<file path="config.mk">
export PLATFORM = asap7
export DESIGN_NAME = mem_ss_health_mon
export DESIGN_NICKNAME = d
export VERILOG_FILES = /design/src/rtl/mem_ss_health_pkg.sv /design/src/rtl/mem_ss_dev_health_fsm.sv /design/src/rtl/mem_ss_health_mon.sv
export SDC_FILE = /design/constraint.sdc
export NUM_CORES = 1
export LEC_CHECK = 0
export BUFFER_PORTS_ARGS = -buffer_cell BUFx4_ASAP7_75t_R
export CAP_MARGIN = 20
export CORE_MARGIN = 1.2
export CORE_UTILIZATION = 43
export CORNER = TC
export DETAILED_ROUTE_END_ITERATION = 10
export PLACE_DENSITY_LB_ADDON = 0.1
export SLEW_MARGIN = 20
export SYNTH_ARGS = -nofsm -noshare
export SYNTH_HDL_FRONTEND = slang
export SYNTH_SLANG_ARGS = --single-unit
export TNS_END_PERCENT = 20
</file>
<file path="constraint.sdc">
# times in ps, capacitances in fF
create_clock -name clk -period 350 [get_ports clk]
set_input_delay 70 -clock clk [delete_from_list [all_inputs] [get_ports clk]]
set_output_delay 70 -clock clk [all_outputs]
set_load 10 [all_outputs]
</file>
<file path="src/rtl/mem_ss_health_pkg.sv">
// Shared types and helpers for the memory-subsystem health sequencer.
// The state type doubles as the CSR encoding of each device's health.
package mem_ss_health_pkg;

    localparam int RETRY_W = 2;

    typedef enum logic [2:0] {
        ST_RESET_HOLD = 3'd0,
        ST_WAIT_CAL   = 3'd1,
        ST_READY      = 3'd2,
        ST_FAILED     = 3'd3,
        ST_TIMEOUT    = 3'd4,
        ST_TRIPPED    = 3'd5
    } t_dev_state;

    function automatic logic [2:0] state_to_csr(input t_dev_state s);
        return 3'(s);
    endfunction

    function automatic logic is_error_state(input t_dev_state s);
        return (s == ST_FAILED) || (s == ST_TIMEOUT) || (s == ST_TRIPPED);
    endfunction

endpackage

</file>
<file path="src/rtl/mem_ss_dev_health_fsm.sv">
// Per-device calibration sequencer: reset hold, calibration timeout, bounded
// retry, thermal trip and a filtered over-temperature warning.
module mem_ss_dev_health_fsm
    import mem_ss_health_pkg::*;
#(
    parameter int          RST_HOLD_CYC     = 64,
    parameter int          CAL_TIMEOUT_CYC  = 1048576,
    parameter int          MAX_RETRY        = 2,
    parameter logic [2:0]  TEMP_WARN_THRESH = 3'd5,
    parameter int          TEMP_FILTER_CYC  = 16
) (
    input  logic               clk,
    input  logic               reset,
    input  logic               cal_success,
    input  logic               cal_fail,
    input  logic               cattrip,
    input  logic [2:0]         temp,
    input  logic               restart,
    output logic               dev_rst,
    output logic               chan_en,
    output logic [2:0]         dev_state,
    output logic [RETRY_W-1:0] retry_cnt,
    output logic               temp_warn,
    output logic               ready_nxt,
    output logic               error_nxt
);

    localparam int LIMIT_MAX = (RST_HOLD_CYC > CAL_TIMEOUT_CYC) ? RST_HOLD_CYC : CAL_TIMEOUT_CYC;
    localparam int CNT_W     = $clog2(LIMIT_MAX) + 1;
    localparam int TF_W      = $clog2(TEMP_FILTER_CYC + 1);

    localparam logic [CNT_W-1:0]   HOLD_LAST = CNT_W'(RST_HOLD_CYC - 1);
    localparam logic [CNT_W-1:0]   TMO_LAST  = CNT_W'(CAL_TIMEOUT_CYC - 1);
    localparam logic [TF_W-1:0]    TF_FULL   = TF_W'(TEMP_FILTER_CYC);
    localparam logic [RETRY_W-1:0] RETRY_MAX = RETRY_W'(MAX_RETRY);

    t_dev_state         state_q, state_d;
    logic [CNT_W-1:0]   cnt_q, cnt_d;
    logic [RETRY_W-1:0] retry_q, retry_d;
    logic [TF_W-1:0]    tf_q, tf_d;
    logic               warn_q, warn_d;
    logic               dev_rst_q, dev_rst_d;
    logic               chan_en_q, chan_en_d;
    logic               retry_req;
    logic               retry_tmo;
    logic               hot;

    always_comb begin
        state_d   = state_q;
        cnt_d     = cnt_q;
        retry_d   = retry_q;
        retry_req = 1'b0;
        retry_tmo = 1'b0;

        case (state_q)
            ST_RESET_HOLD: begin
                if (cnt_q == HOLD_LAST) state_d = ST_WAIT_CAL;
                else                    cnt_d   = cnt_q + 1'b1;
            end
            ST_WAIT_CAL: begin
                if (cal_fail) begin
                    retry_req = 1'b1;
                end else if (cal_success) begin
                    state_d = ST_READY;
                end else if (cnt_q == TMO_LAST) begin
                    retry_req = 1'b1;
                    retry_tmo = 1'b1;
                end else begin
                    cnt_d = cnt_q + 1'b1;
                end
            end
            ST_READY: begin
                if (!cal_success || cal_fail) state_d = ST_FAILED;
            end
            ST_FAILED, ST_TIMEOUT: begin
                if (restart) begin
                    state_d = ST_RESET_HOLD;
                    retry_d = '0;
                end
            end
            default: ;
        endcase

        if (retry_req) begin
            if (retry_q < RETRY_MAX) begin
                retry_d = retry_q + 1'b1;
                state_d = ST_RESET_HOLD;
            end else begin
                state_d = retry_tmo ? ST_TIMEOUT : ST_FAILED;
            end
        end

        if (cattrip) state_d = ST_TRIPPED;

        // Every state entry restarts the hold/timeout count, so it never wraps.
        if (state_d != state_q) cnt_d = '0;

        dev_rst_d = !(state_d inside {ST_WAIT_CAL, ST_READY});
        chan_en_d = (state_d == ST_READY);
        ready_nxt = (state_d == ST_READY);
        error_nxt = is_error_state(state_d);

        hot    = (temp >= TEMP_WARN_THRESH);
        tf_d   = hot ? ((tf_q == TF_FULL) ? tf_q : tf_q + 1'b1) : '0;
        warn_d = hot && (tf_d == TF_FULL);
    end

    always_ff @(posedge clk) begin
        if (reset) begin
            state_q   <= ST_RESET_HOLD;
            cnt_q     <= '0;
            retry_q   <= '0;
            tf_q      <= '0;
            warn_q    <= 1'b0;
            dev_rst_q <= 1'b1;
            chan_en_q <= 1'b0;
        end else begin
            state_q   <= state_d;
            cnt_q     <= cnt_d;
            retry_q   <= retry_d;
            tf_q      <= tf_d;
            warn_q    <= warn_d;
            dev_rst_q <= dev_rst_d;
            chan_en_q <= chan_en_d;
        end
    end

    assign dev_rst   = dev_rst_q;
    assign chan_en   = chan_en_q;
    assign dev_state = state_to_csr(state_q);
    assign retry_cnt = retry_q;
    assign temp_warn = warn_q;

endmodule

</file>
<file path="src/rtl/mem_ss_health_mon.sv">
// Memory-subsystem health monitor: one sequencer per device, AFU channel
// reset fan-out, and registered all-ready / any-error summaries.
module mem_ss_health_mon
    import mem_ss_health_pkg::*;
#(
    parameter int          NUM_MEM_DEVICES  = 2,
    parameter int          CH_PER_DEVICE    = 16,
    parameter int          RST_HOLD_CYC     = 64,
    parameter int          CAL_TIMEOUT_CYC  = 1048576,
    parameter int          MAX_RETRY        = 2,
    parameter logic [2:0]  TEMP_WARN_THRESH = 3'd5,
    parameter int          TEMP_FILTER_CYC  = 16
) (
    input  logic                                          clk,
    input  logic                                          reset,
    input  logic [NUM_MEM_DEVICES-1:0]                    cal_success,
    input  logic [NUM_MEM_DEVICES-1:0]                    cal_fail,
    input  logic [NUM_MEM_DEVICES-1:0]                    cattrip,
    input  logic [NUM_MEM_DEVICES-1:0][2:0]               temp,
    input  logic [NUM_MEM_DEVICES-1:0]                    restart,
    output logic [NUM_MEM_DEVICES-1:0]                    dev_rst,
    output logic [NUM_MEM_DEVICES*CH_PER_DEVICE-1:0]      chan_rst_n,
    output logic [NUM_MEM_DEVICES-1:0][2:0]               dev_state,
    output logic [NUM_MEM_DEVICES-1:0][RETRY_W-1:0]       retry_cnt,
    output logic [NUM_MEM_DEVICES-1:0]                    temp_warn,
    output logic                                          all_ready,
    output logic                                          any_error
);

    logic [NUM_MEM_DEVICES-1:0] chan_en;
    logic [NUM_MEM_DEVICES-1:0] ready_nxt;
    logic [NUM_MEM_DEVICES-1:0] error_nxt;
    logic                       all_ready_q, all_ready_d;
    logic                       any_error_q, any_error_d;

    for (genvar d = 0; d < NUM_MEM_DEVICES; d++) begin : g_dev
        mem_ss_dev_health_fsm #(
            .RST_HOLD_CYC     (RST_HOLD_CYC),
            .CAL_TIMEOUT_CYC  (CAL_TIMEOUT_CYC),
            .MAX_RETRY        (MAX_RETRY),
            .TEMP_WARN_THRESH (TEMP_WARN_THRESH),
            .TEMP_FILTER_CYC  (TEMP_FILTER_CYC)
        ) u_fsm (
            .clk         (clk),
            .reset       (reset),
            .cal_success (cal_success[d]),
            .cal_fail    (cal_fail[d]),
            .cattrip     (cattrip[d]),
            .temp        (temp[d]),
            .restart     (restart[d]),
            .dev_rst     (dev_rst[d]),
            .chan_en     (chan_en[d]),
            .dev_state   (dev_state[d]),
            .retry_cnt   (retry_cnt[d]),
            .temp_warn   (temp_warn[d]),
            .ready_nxt   (ready_nxt[d]),
            .error_nxt   (error_nxt[d])
        );

        assign chan_rst_n[d*CH_PER_DEVICE +: CH_PER_DEVICE] = {CH_PER_DEVICE{chan_en[d]}};
    end

    // Reducing next-state flags keeps the summaries aligned with dev_state.
    always_comb begin
        all_ready_d = &ready_nxt;
        any_error_d = |error_nxt;
    end

    always_ff @(posedge clk) begin
        if (reset) begin
            all_ready_q <= 1'b0;
            any_error_q <= 1'b0;
        end else begin
            all_ready_q <= all_ready_d;
            any_error_q <= any_error_d;
        end
    end

    assign all_ready = all_ready_q;
    assign any_error = any_error_q;

endmodule

</file>
Yosys cells after proc, flatten, opt, wreduce, memory -nomap -nowiden
Index checks and enable logic that the tools add are counted.
- register bits after elaboration: 70
- input bits: 16
- output and inout port bits: 48
- logic and storage cells: 142
- add/sub/neg operators: 6
- order comparisons: 4
- equality and inequality tests: 36
- muxes and demuxes: 54
- reductions and logical operators: 26
- operators with widths (operator ; count):
    21-bit two-way mux ; 8
    21-bit case mux with 2 select lines ; 2
    3-bit two-way mux ; 18
    21-bit by 1-bit adder with 21-bit output (second input constant) ; 2
    21-bit by 20-bit equality test with 1-bit output (second input constant) ; 2
    21-bit by 6-bit equality test with 1-bit output (second input constant) ; 2
    3-bit by 2-bit equality test with 1-bit output (second input constant) ; 8
    3-bit case mux with 4 select lines ; 2
    5-bit equality test (second input constant) ; 4
    5-bit two-way mux ; 4
    3-bit equality test (second input constant) ; 6
    2-bit two-way mux ; 8
    2-bit inequality test (second input constant) ; 8
    3-bit by 1-bit equality test with 1-bit output (second input constant) ; 4
    1-bit two-way mux ; 12
    5-bit by 1-bit adder with 5-bit output (second input constant) ; 2
    5-bit AND reduction ; 2
    2-bit OR reduction ; 5
    2-bit nonzero test ; 4
    3-bit >= comparator (second input constant) ; 2
    3-bit zero test ; 2
    1-bit logical OR ; 6
    3-bit inequality test ; 2
    2-bit by 1-bit adder with 2-bit output (second input constant) ; 2
    other kinds (4) ; 9

Depth between registers and ports, before layout
Gate-level depths: netlist of run 1.
- depth in word-level cells: 13
- mapped depth: 9
- gate-level depth less buffers: 7

By module
From an unflattened synthesis of run 1, not the netlist that was laid out.
- cells, all modules: 506
- area total of the unflattened synthesis: 62.271 um2
- modules (own cells, without submodules) (module ; times used ; cells an instance ; area an instance (um2) ; seq. area each (um2)):
    mem_ss_dev_health_fsm (g_dev[1].u_fsm) ; 1 ; 256 ; 31.886 ; 9.914
    mem_ss_dev_health_fsm (g_dev[0].u_fsm) ; 1 ; 213 ; 27.265 ; 9.914
    mem_ss_health_mon ; 1 ; 37 ; 3.120 ; 0.583

Least setup slack after synthesis of run 1
OpenSTA, ideal clock, no wires.
- kind: register to register
- start point: register g_dev[0].u_fsm.cnt_q[7]
- end point: register g_dev[0].u_fsm.cnt_q[18]
- library setup time: 6.8 ps
- arrival: 387.6 ps
- data required time: 343.2 ps
- slack: -44.4 ps
- stages on the path, launching flop included: 9
- buffers on the path: 1
- clock period less this slack: 394.4 ps
- cell sequence: DFFHQNx1 -> OR5x1 -> OR5x1 -> OA31x2 -> OR2x2 -> OA211x2 -> OA211x2 -> BUFx6f -> OA211x2
- cells in the longest elaborated chain, start to end: 11
- elaborated cells on any way between the ends: 25
- classes of those cells: add/sub: 1; eq/ne: 5; mux: 17; reduce/logical: 2
- RTL lines (element ; line ; source):
    from (decl) ; mem_ss_dev_health_fsm.sv:38 ; logic [CNT_W-1:0] cnt_q, cnt_d;
    from (signal assigned) ; mem_ss_dev_health_fsm.sv:119 ; cnt_q <= cnt_d;
    21-bit by 20-bit equality test with 1-bit output ; mem_ss_dev_health_fsm.sv:65 ; end else if (cnt_q == TMO_LAST) begin
    1-bit two-way mux ; mem_ss_dev_health_fsm.sv:65 ;
    1-bit two-way mux ; mem_ss_dev_health_fsm.sv:63 ; end else if (cal_success) begin
    1-bit two-way mux ; mem_ss_dev_health_fsm.sv:61 ; if (cal_fail) begin
    1-bit two-way mux ; mem_ss_dev_health_fsm.sv:55 ; case (state_q)
    3-bit two-way mux ; mem_ss_dev_health_fsm.sv:89 ; state_d = retry_tmo ? ST_TIMEOUT : ST_FAILED;
    3-bit two-way mux ; mem_ss_dev_health_fsm.sv:85 ; if (retry_q < RETRY_MAX) begin
    3-bit two-way mux ; mem_ss_dev_health_fsm.sv:84 ; if (retry_req) begin
    3-bit two-way mux ; mem_ss_dev_health_fsm.sv:93 ; if (cattrip) state_d = ST_TRIPPED;
    3-bit inequality test ; mem_ss_dev_health_fsm.sv:96 ; if (state_d != state_q) cnt_d = '0;
    2-bit OR reduction (no source line) ; n/a ;
Several ways; a longest one is shown, not always the timed one. The select of a mux whose other input is x is not followed.
A chain may end at the register's enable or synchronous reset.

Final worst setup path of run 1
- start point: register g_dev[0].u_fsm.cnt_q[8]
- end point: register g_dev[0].u_fsm.cnt_q[10]
Same word-level chain as after synthesis.

==> impl_metrics.tcl, run 1 <==
set metrics [dict create \
    startpoint_type "flop" \
    clkLatencyLatePin_ps 64 \
    min_period_over_period_pct 102 \
    cts.reportedPaths.clkPinSlew_ps 22 \
    ir_drop_mv 2.44 \
    combPwrFrac_pct 15.3 \
    slowest_stage "OR5x1" \
    reg2regPathDepth 8 \
    grtUsageTotal_pct 6.73 \
    holdPathStages 2 \
    yosysTopAreaCellShare_pct 35.6 \
    finalWeightedCongestion 0.540 \
    die_area_um2 195 \
    syn_inst 456 \
    async_flop_share_pct 0 \
    drive_gt1_share_pct 44.6 \
    cts_buffers 9 \
    p_leak_nw 75.6 \
    status "finished with violations" \
    power_mw 0.503 \
    remaining_drc_errors 0 \
    endpoint_kind "flop" \
    nNetsFinal 560 \
    rrSetupSlack_ps -7 \
    critical_path_class "reg -> reg" \
    seq_power_share_pct 48.3 \
    slew_headroom_pct 71.9 \
    switchingPower_mw 0.131 \
    ys_top_cells_by_area "DFFHQNx1, BUFx2, AND3x1" \
    final_cell_count_no_fill 633 \
    yosys_warnings 1 \
    hp-class "in -> reg" \
    hp-start "reset" \
    r2r-end "g_dev[0].u_fsm.cnt_q[10]" \
    vias_per_cell 6.49 \
    die_h_um 14.0 \
    setup_ws_ps -7.12 \
    grt_setup_unrepaired "yes" \
    syn_area_um2 57.4 \
    ys_seq_area_share_pct 35.6 \
    port_buffers 63 \
    worst_pin_slew_ps 90.0 \
    worst_hold_slack_ps 37.1 \
    intPower_mw 0.372 \
    crit_path_cell_trace "OR5x1 > OR5x1 > OA31x2 > OR2x2 > OA211x2 > OA211x2 > BUFx6f > AND2x2" \
    clock_power_share_pct 36.4 \
    fmaxAchievable_ghz 2.80 \
    yosysUniqueCellTypes 31 \
    synth-main-ff-cell "DFFHQNx1" \
    grt-ovfl-total 0 \
    violations "negative setup slack" \
    die_w_um 14.0 \
    ys_top_cells_by_count "DFFHQNx1, BUFx2, AND3x1, INVx1, AND2x2" \
    cts_max_level 3 \
    rows 42 \
    syn_nets 472 \
    dr.pass1.iters 3 \
    dpl-instance-area_um2 68.2 \
    critical_path_arrival_ps 417 \
    grt_max_degree 22 \
    hold_viol 0 \
    cts-root-buf "BUFx4" \
    crit_fanout 9 \
    clock_path_buffers 2 \
    max_stage_delay_ps 57 \
    dr.first_iter.drc_count 81 \
    diodes 0 \
    powerDensity_nw_per_um2 7130 \
    drv_slew 0 \
    grt_pass1_vias 3937 \
    start_util_pct 44.0 \
    hold_end "g_dev[0].u_fsm.retry_cnt[0]" \
    r2r-start "g_dev[0].u_fsm.cnt_q[8]" \
    vias 4106 \
    avgSynthCellArea_um2 0.126 \
    design_area_um2 70.5 \
    cts_sinks 70 \
    dpl.hpwl_um 817 \
    io_pins 64 \
    post_drt_wl_per_cell_um 1.66 \
    switching_share_pct 26.0 \
    syn2layout_area_growth_pct 22.9 \
    synth_top_area_cell "DFFHQNx1" \
    cap_violations 0 \
    final-setup-viol-count 19 \
    design.core.area_um2 130 \
    grt_pass1_wl_mm 1.73 \
    clock_skew_ps 4.07 \
    period_minus_slack_ps 357 \
    fin_util_pct 54.1 \
    ys_seq_elements 70 \
    post-synth-top-count-cell "DFFHQNx1" \
    critPathRequiredTime_ps 409 \
    detail-route-antenna-nets 0 \
    routed_wl_mm 1.05 \
    cts_tree "built" \
    cts_hold_buf 0 \
    dp_cells 616 \
    fillCellCount 709 \
]
==> sequential cells by signal, indices dropped and copies added, names as in the netlist <==
signal,cells
g_dev.u_fsm.cnt_q,42
g_dev.u_fsm.tf_q,10
g_dev.u_fsm.dev_state,6
g_dev.u_fsm.retry_cnt,4
g_dev.u_fsm.chan_en,2
g_dev.u_fsm.dev_rst,2
g_dev.u_fsm.temp_warn,2
all_ready,1
any_error,1
==> timing repair <==
item,CTS,global route
endpoints found under the setup margin,20,43
resized for setup,1,3
setup buffers,0,1
pin swaps,0,22
==> critical path: cells and delay by family (launching register included) <==
| family | cells | cell delay (ps) |
|---|---|---|
| AND/OR/NAND/NOR | 4 | 155 |
| buffers and inverters | 1 | 27 |
| AO/OA/AOI/OAI | 3 | 114 |
| flip-flops | 1 | 55 |
==> kinds of logic after synthesis <==
group	count (synthesis)	synth area share [%]
and+or+nand+nor	207	33.8
buffers and inverters	86	9.17
AOI/OAI and AO/OA	71	15.4
DFF	70	35.6
xor gates and xnor gates	22	6.15
==> cell usage in the layout (no fill, tap or decap), drive strengths merged, types with 15 or more instances in the layout <==
cell type    n
OR2         16
OAI21       23
OR3         27
AND3        38
XOR2        15
OR4         17
INV         38
NAND2       26
DFFHQN      70
NOR2        17
AND2        34
BUF        141
==> power groups by stage <==
| stage | combinational, mW | sequential [mW] | clock [mW] |
|---|---|---|---|
| 6_report | 0.0771 | 0.243 | 0.183 |
| 4_1_cts | 0.0771 | 0.243 | 0.186 |
| 2_1_floorplan | 0.0559 | 0.253 | 0 |
| 5_1_grt | 0.0802 | 0.243 | 0.194 |
| 3_3_place_gp | 0.0767 | 0.253 | 0 |
| 3_5_place_dp | 0.0769 | 0.253 | 0 |
==> worst max path at each step <==
| stage | from | depth (start not counted) | end | slack [ps] |
|---|---|---|---|---|
| global placement | g_dev[0].u_fsm.cnt_q[8] | 9 | g_dev[0].u_fsm.cnt_q[5] | -0.5 |
| floorplan | g_dev[0].u_fsm.cnt_q[6] | 8 | g_dev[0].u_fsm.cnt_q[18] | -37 |
| CTS | g_dev[0].u_fsm.cnt_q[6] | 8 | g_dev[0].u_fsm.cnt_q[12] | -7 |
| global route | g_dev[0].u_fsm.cnt_q[5] | 8 | g_dev[0].u_fsm.cnt_q[10] | -15 |
| finish | g_dev[0].u_fsm.cnt_q[8] | 8 | g_dev[0].u_fsm.cnt_q[10] | -7 |
| detailed placement | g_dev[0].u_fsm.cnt_q[5] | 9 | g_dev[0].u_fsm.cnt_q[5] | -5 |
==> per-layer routing <==
| layer | track usage, % | vias up | routed length, µm |
|---|---|---|---|
| M1 | - | 1724 | - |
| M7 | 0 | - | 0 |
| M2 | 15.5 | 2191 | 469 |
| M4 | 1.93 | 41 | 56 |
| M3 | 12.6 | 150 | 482 |
| M6 | 0 | 0 | 0 |
| M5 | 2.85 | 0 | 39 |
==> cell type report <==
class                   instances  area, µm²  area share [%]
multi-input cells             300       31.9            45.3
flip-flops and latches         70       20.4            28.9
repair buffers                126       12.1            17.2
well taps                      84       2.45            3.47
clock buffers                  15       1.90            2.69
inverters                      37       1.62            2.29
clock inverters                 1     0.0729           0.103
==> stage by stage <==
stage	setup slack (ps)	setup TNS (ps)
finish	-7.12	-86.2
global route	-14.7	-267
CTS	-7.35	-103
detailed placement	-5.32	-21.1
global placement	-0.485	-0.485
floorplan	-36.6	-1042
Power figures use the tool's default switching activity.
==> run 2, diff against run 1 <==
==> constraint.sdc (replaced) <==
# times in ps, capacitances in fF
create_clock -name clk -period 350 [get_ports clk]
set_input_delay 70 -clock clk [delete_from_list [all_inputs] [get_ports clk]]
set_output_delay 70 -clock clk [all_outputs]
set_load 0.5 [all_outputs]
==> impl_metrics.tcl, run 2 (synthesis gave the netlist of run 1 again) <==
set metrics [dict create \
    vias_per_cell 6.58 \
    grt-ovfl-total 0 \
    cts_tree "built" \
    vias 4157 \
    ir_drop_mv 2.32 \
    worst-path-buf-inv 1 \
    grt_max_degree 22 \
    cpLargestDelayFamily "simple AND/OR/NAND/NOR gates" \
    clock_skew_ps 4.39 \
    fillCellCount 707 \
    rows 42 \
    drive_gt1_share_pct 44.2 \
    detail-route-antenna-nets 0 \
    post_drt_wl_per_cell_um 1.73 \
    nNetsFinal 559 \
    min_period_over_period_pct 101 \
    port_buffers 63 \
    grt_setup_unrepaired "yes" \
    final-setup-viol-count 14 \
    cts_max_level 3 \
    cts_sinks 70 \
    violations "negative setup slack" \
    wl_m3_um 507 \
    final_cell_mix "BUFx4, DFFHQNx1, BUFx3" \
    setup_ws_ps -2.99 \
    cts_buffers 9 \
    routed_wl_mm 1.09 \
    clkLatencyLatePin_ps 64 \
    diodes 0 \
    power_mw 0.525 \
    pre_cts_ws_ps -6.94 \
    max_stage_delay_ps 55 \
    register_area_um2 20.4 \
    die_area_um2 195 \
    critPathRequiredTime_ps 409 \
    remaining_drc_errors 0 \
    dp_cells 614 \
    wl_m2_um 468 \
    cts.reportedPaths.clkPinSlew_ps 23 \
    clock_path_buffers 2 \
    period_minus_slack_ps 353 \
    start_util_pct 44.0 \
    multi_input_area_um2 31.9 \
    p_leak_nw 76.5 \
    crit_fanout 6 \
    critical_path_class "reg -> reg" \
    die_w_um 14.0 \
    design.core.area_um2 130 \
    rrSetupSlack_ps -3 \
    endpoint_kind "flop" \
    grt_pass1_vias 4001 \
    dr.first_iter.drc_count 58 \
    startpoint_type "flop" \
    regMostFlops "g_dev.u_fsm.cnt_q" \
    powerDensity_nw_per_um2 7400 \
    final_cell_count_no_fill 632 \
    hp-class "in -> reg" \
    critical_path_arrival_ps 412 \
    largest_reg_flops 42 \
    worst_pin_slew_ps 92.9 \
    dpl.hpwl_um 840 \
    hold_viol 0 \
    grtUsageTotal_pct 7.10 \
    layout.cells.most_common "BUFx4" \
    finalWeightedCongestion 0.543 \
    die_h_um 14.0 \
    cts-root-buf "BUFx4" \
    slew_headroom_pct 71.0 \
    status "finished with violations" \
    slowest_stage "OR5x1" \
    fmaxAchievable_ghz 2.83 \
    cts_hold_buf 0 \
    grt_pass1_wl_mm 1.81 \
    wl_m4_um 84 \
    syn2layout_area_growth_pct 23.5 \
    io_pins 64 \
    drv_slew 0 \
    dr.pass1.iters 3 \
    crit_path_cell_trace "OR5x1 > OR5x1 > OA31x2 > OR2x2 > OA211x2 > OA211x2 > BUFx6f > AND2x2" \
    cap_violations 0 \
]
==> run 2: cell types whose count changed in the layout (fill, tap and decap cells not counted) <==
cell / change
AND2x2: -2
BUFx24: +1
BUFx3: -3
BUFx10: +1
NAND2x2: -1
BUFx4f: -4
NAND3x1: +1
NAND3x2: -1
AND2x4: +2
BUFx6f: +3
NAND2x1: +1
INVx5: +1
==> run 2: final timing paths <==
kind | to | from | cells after the start
max | g_dev[0].u_fsm.cnt_q[3] | g_dev[0].u_fsm.cnt_q[8] | 8
min reg2reg | g_dev[1].u_fsm.cnt_q[5] | g_dev[1].u_fsm.cnt_q[5] | 2
min | g_dev[0].u_fsm.retry_cnt[0] | reset | 2
max reg2reg | g_dev[0].u_fsm.cnt_q[3] | g_dev[0].u_fsm.cnt_q[8] | 8
==> run 2: power by group <==
part / total [mW] / leakage [nW] / internal [mW] / switching, mW
Clock: 0.214 / 3.22 / 0.126 / 0.0889
Sequential: 0.243 / 15.4 / 0.240 / 0.00314
Combinational: 0.0674 / 57.9 / 0.0346 / 0.0327
==> run 2: worst register-to-register path, delay by kind of cell (launching register included) <==
kind / cells / stage delay [ps]
AND/OR/NAND/NOR: 4 / 152
AO/OA/AOI/OAI: 3 / 116
flip-flops: 1 / 55
buffers and inverters: 1 / 28
==> run 2: what timing repair did <==
item / 4_1_cts / 5_1_grt
resized for setup: 1 / 4
endpoints found under the setup margin: 19 / 35
cloned: 0 / 0
pin swaps: 5 / 12
setup buffers: 1 / 1
==> run 2: area by class of cell <==
class / instances / area share, %
tap: 84 / 3.45
inverter: 37 / 2.28
clock inverter: 2 / 0.247
timing repair buffer: 125 / 17.2
sequential: 70 / 28.8
clock buffer: 14 / 3.08
multi-input combinational: 300 / 44.9
==> run 2: layer usage <==
metal	part of all wire [%]	global-route usage (%)
M2	43	16.4
M3	46	13.5
M4	7.7	2.64
M5	3.1	2.17
M6	0	0
M7	0	0
==> run 2: metrics by stage <==
stage,utilization [%],cell area [µm²],TNS [ps],hold slack (ps)
after detailed placement,52.2,68.1,-37.9,65.1
after global placement,52.2,68.1,-4.71,64.4
final,54.4,70.9,-22.9,36.0
after CTS,54.2,70.6,-113,33.5
after floorplan,-,57.4,-1011,63.0
after global routing,54.4,70.9,-218,32.2
==> run 3, diff against run 2 <==
--- a/config.mk
+++ b/config.mk
@@ -11,9 +11,10 @@
 export CORE_UTILIZATION = 43
 export CORNER = TC
 export DETAILED_ROUTE_END_ITERATION = 10
+export GPL_TIMING_DRIVEN = 0
 export PLACE_DENSITY_LB_ADDON = 0.1
 export SLEW_MARGIN = 20
 export SYNTH_ARGS = -nofsm -noshare
 export SYNTH_HDL_FRONTEND = slang
 export SYNTH_SLANG_ARGS = --single-unit
-export TNS_END_PERCENT = 20
+export TNS_END_PERCENT = 100
==> impl_metrics.tcl, run 3 (synthesis gave the netlist of run 1 again) <==
set metrics [dict create \
    regMostFlops "g_dev.u_fsm.cnt_q" \
    largest_reg_flops 42 \
    endpoint_kind "flop" \
    clkLatencyLatePin_ps 63 \
    grt_pass1_wl_mm 1.79 \
    r2r-start "g_dev[0].u_fsm.cnt_q[8]" \
    crit_fanout 5 \
    remaining_drc_errors 0 \
    cts_hold_buf 0 \
    ir_drop_mv 2.26 \
    rows 42 \
    power_mw 0.455 \
    die_area_um2 195 \
    final-setup-viol-count 37 \
    crit_path_start "g_dev[0].u_fsm.cnt_q[8]" \
    design.core.area_um2 130 \
    final_cell_mix "BUFx4, DFFHQNx1, BUFx2" \
    clock_skew_ps 4.00 \
    hold_viol 0 \
    syn2layout_area_growth_pct 25.0 \
    status "finished with violations" \
    hp-start "cattrip[0]" \
    nNetsFinal 579 \
    dpl.hpwl_um 794 \
    critical_path_class "reg -> reg" \
    cts_max_level 3 \
    grt_max_degree 17 \
    period_minus_slack_ps 364 \
    vias_per_cell 6.50 \
    cts.reportedPaths.clkPinSlew_ps 21 \
    routed_wl_mm 1.09 \
    grt_setup_unrepaired "yes" \
    cts_tree "built" \
    dr.pass1.iters 4 \
    grt-ovfl-total 0 \
    grtUsageTotal_pct 7.05 \
    slew_headroom_pct 72.3 \
    critical_path_arrival_ps 423 \
    powerDensity_nw_per_um2 6340 \
    fmaxAchievable_ghz 2.75 \
    violations "negative setup slack" \
    drv_slew 0 \
    detail-route-antenna-nets 0 \
    fillCellCount 725 \
    cts-root-buf "BUFx4" \
    clock_path_buffers 2 \
    post_drt_wl_per_cell_um 1.67 \
    worst_pin_slew_ps 88.5 \
    critPathRequiredTime_ps 409 \
    layout.cells.most_common "BUFx4" \
    die_w_um 14.0 \
    dr.first_iter.drc_count 90 \
    grt_pass1_vias 3893 \
    startpoint_type "flop" \
    hp-class "in -> reg" \
    holdPathStages 3 \
    dpl-instance-area_um2 66.4 \
    worst_hold_slack_ps 54.9 \
    reg2regPathDepth 8 \
    die_h_um 14.0 \
    cts_buffers 9 \
    cts_sinks 70 \
    vias 4224 \
    finalWeightedCongestion 0.503 \
    design_area_um2 71.8 \
    min_period_over_period_pct 104 \
    p_leak_nw 77.3 \
    drive_gt1_share_pct 46.8 \
    cap_violations 0 \
    start_util_pct 44.0 \
    port_buffers 63 \
    io_pins 64 \
    finalSetupTns_ps -283 \
    setup_ws_ps -14.2 \
    diodes 0 \
]
[run 3: through the flow]
stage / setup WS (ps) / utilization, % / instances
2_1_floorplan: -35.4 / - / 456
3_3_place_gp: -54.8 / 50.9 / 603
3_5_place_dp: -54.2 / 50.9 / 603
4_1_cts: -20.9 / 53.8 / 640
5_1_grt: -23.1 / 55.0 / 650
6_report: -14.2 / 55.0 / 650
[run 3: power by group]
group          switching [mW]  leakage [nW]  internal [mW]
Sequential            0.00309          15.4          0.240
Combinational          0.0340          60.4         0.0351
Clock                  0.0799          1.56         0.0633
Total                   0.117          77.3          0.338
[run 3: worst paths after layout]
check                                 to  slack (ps)
max             g_dev[0].u_fsm.cnt_q[18]         -14
min          g_dev[0].u_fsm.dev_state[1]          55
max reg2reg     g_dev[0].u_fsm.cnt_q[18]         -14
min reg2reg      g_dev[1].u_fsm.cnt_q[5]          63
[run 3: timing repair]
action | in CTS | in global routing
gates resized for setup | 9 | 17
endpoints found under the hold margin | 0 | 0
pin swaps | 12 | 12
gates cloned | 1 | 2
setup buffers | 22 | 9
setup endpoints to repair | 43 | 44
[run 3: critical path, cell delays in order (launching register included)]
cell,delay [ps]
DFFHQNx1,57
OR5x1,54
OR5x1,59
OA31x2,31
OR2x2,24
OA211x2,34
OA211x2,44
BUFx6f,23
OA211x2,34
[run 3: cell type report]
class	count	area, µm²	area share, %
multi-input combinational	300	32.5	45.3
sequential	70	20.4	28.4
timing repair buffer	97	9.58	13.3
buffer	48	3.85	5.36
tap	84	2.45	3.41
inverter	37	1.62	2.25
clock buffer	13	1.30	1.81
clock inverter	1	0.0729	0.102
[run 3: per-layer routing]
metal / GRT usage [%] / vias to the layer above / wire length [µm]
M6: 0 / 0 / 0
M3: 13.3 / 158 / 509
M1: - / 1760 / -
M2: 16.2 / 2255 / 469
M5: 2.89 / 0 / 44
M7: 0 / - / 0
M4: 2.05 / 51 / 61
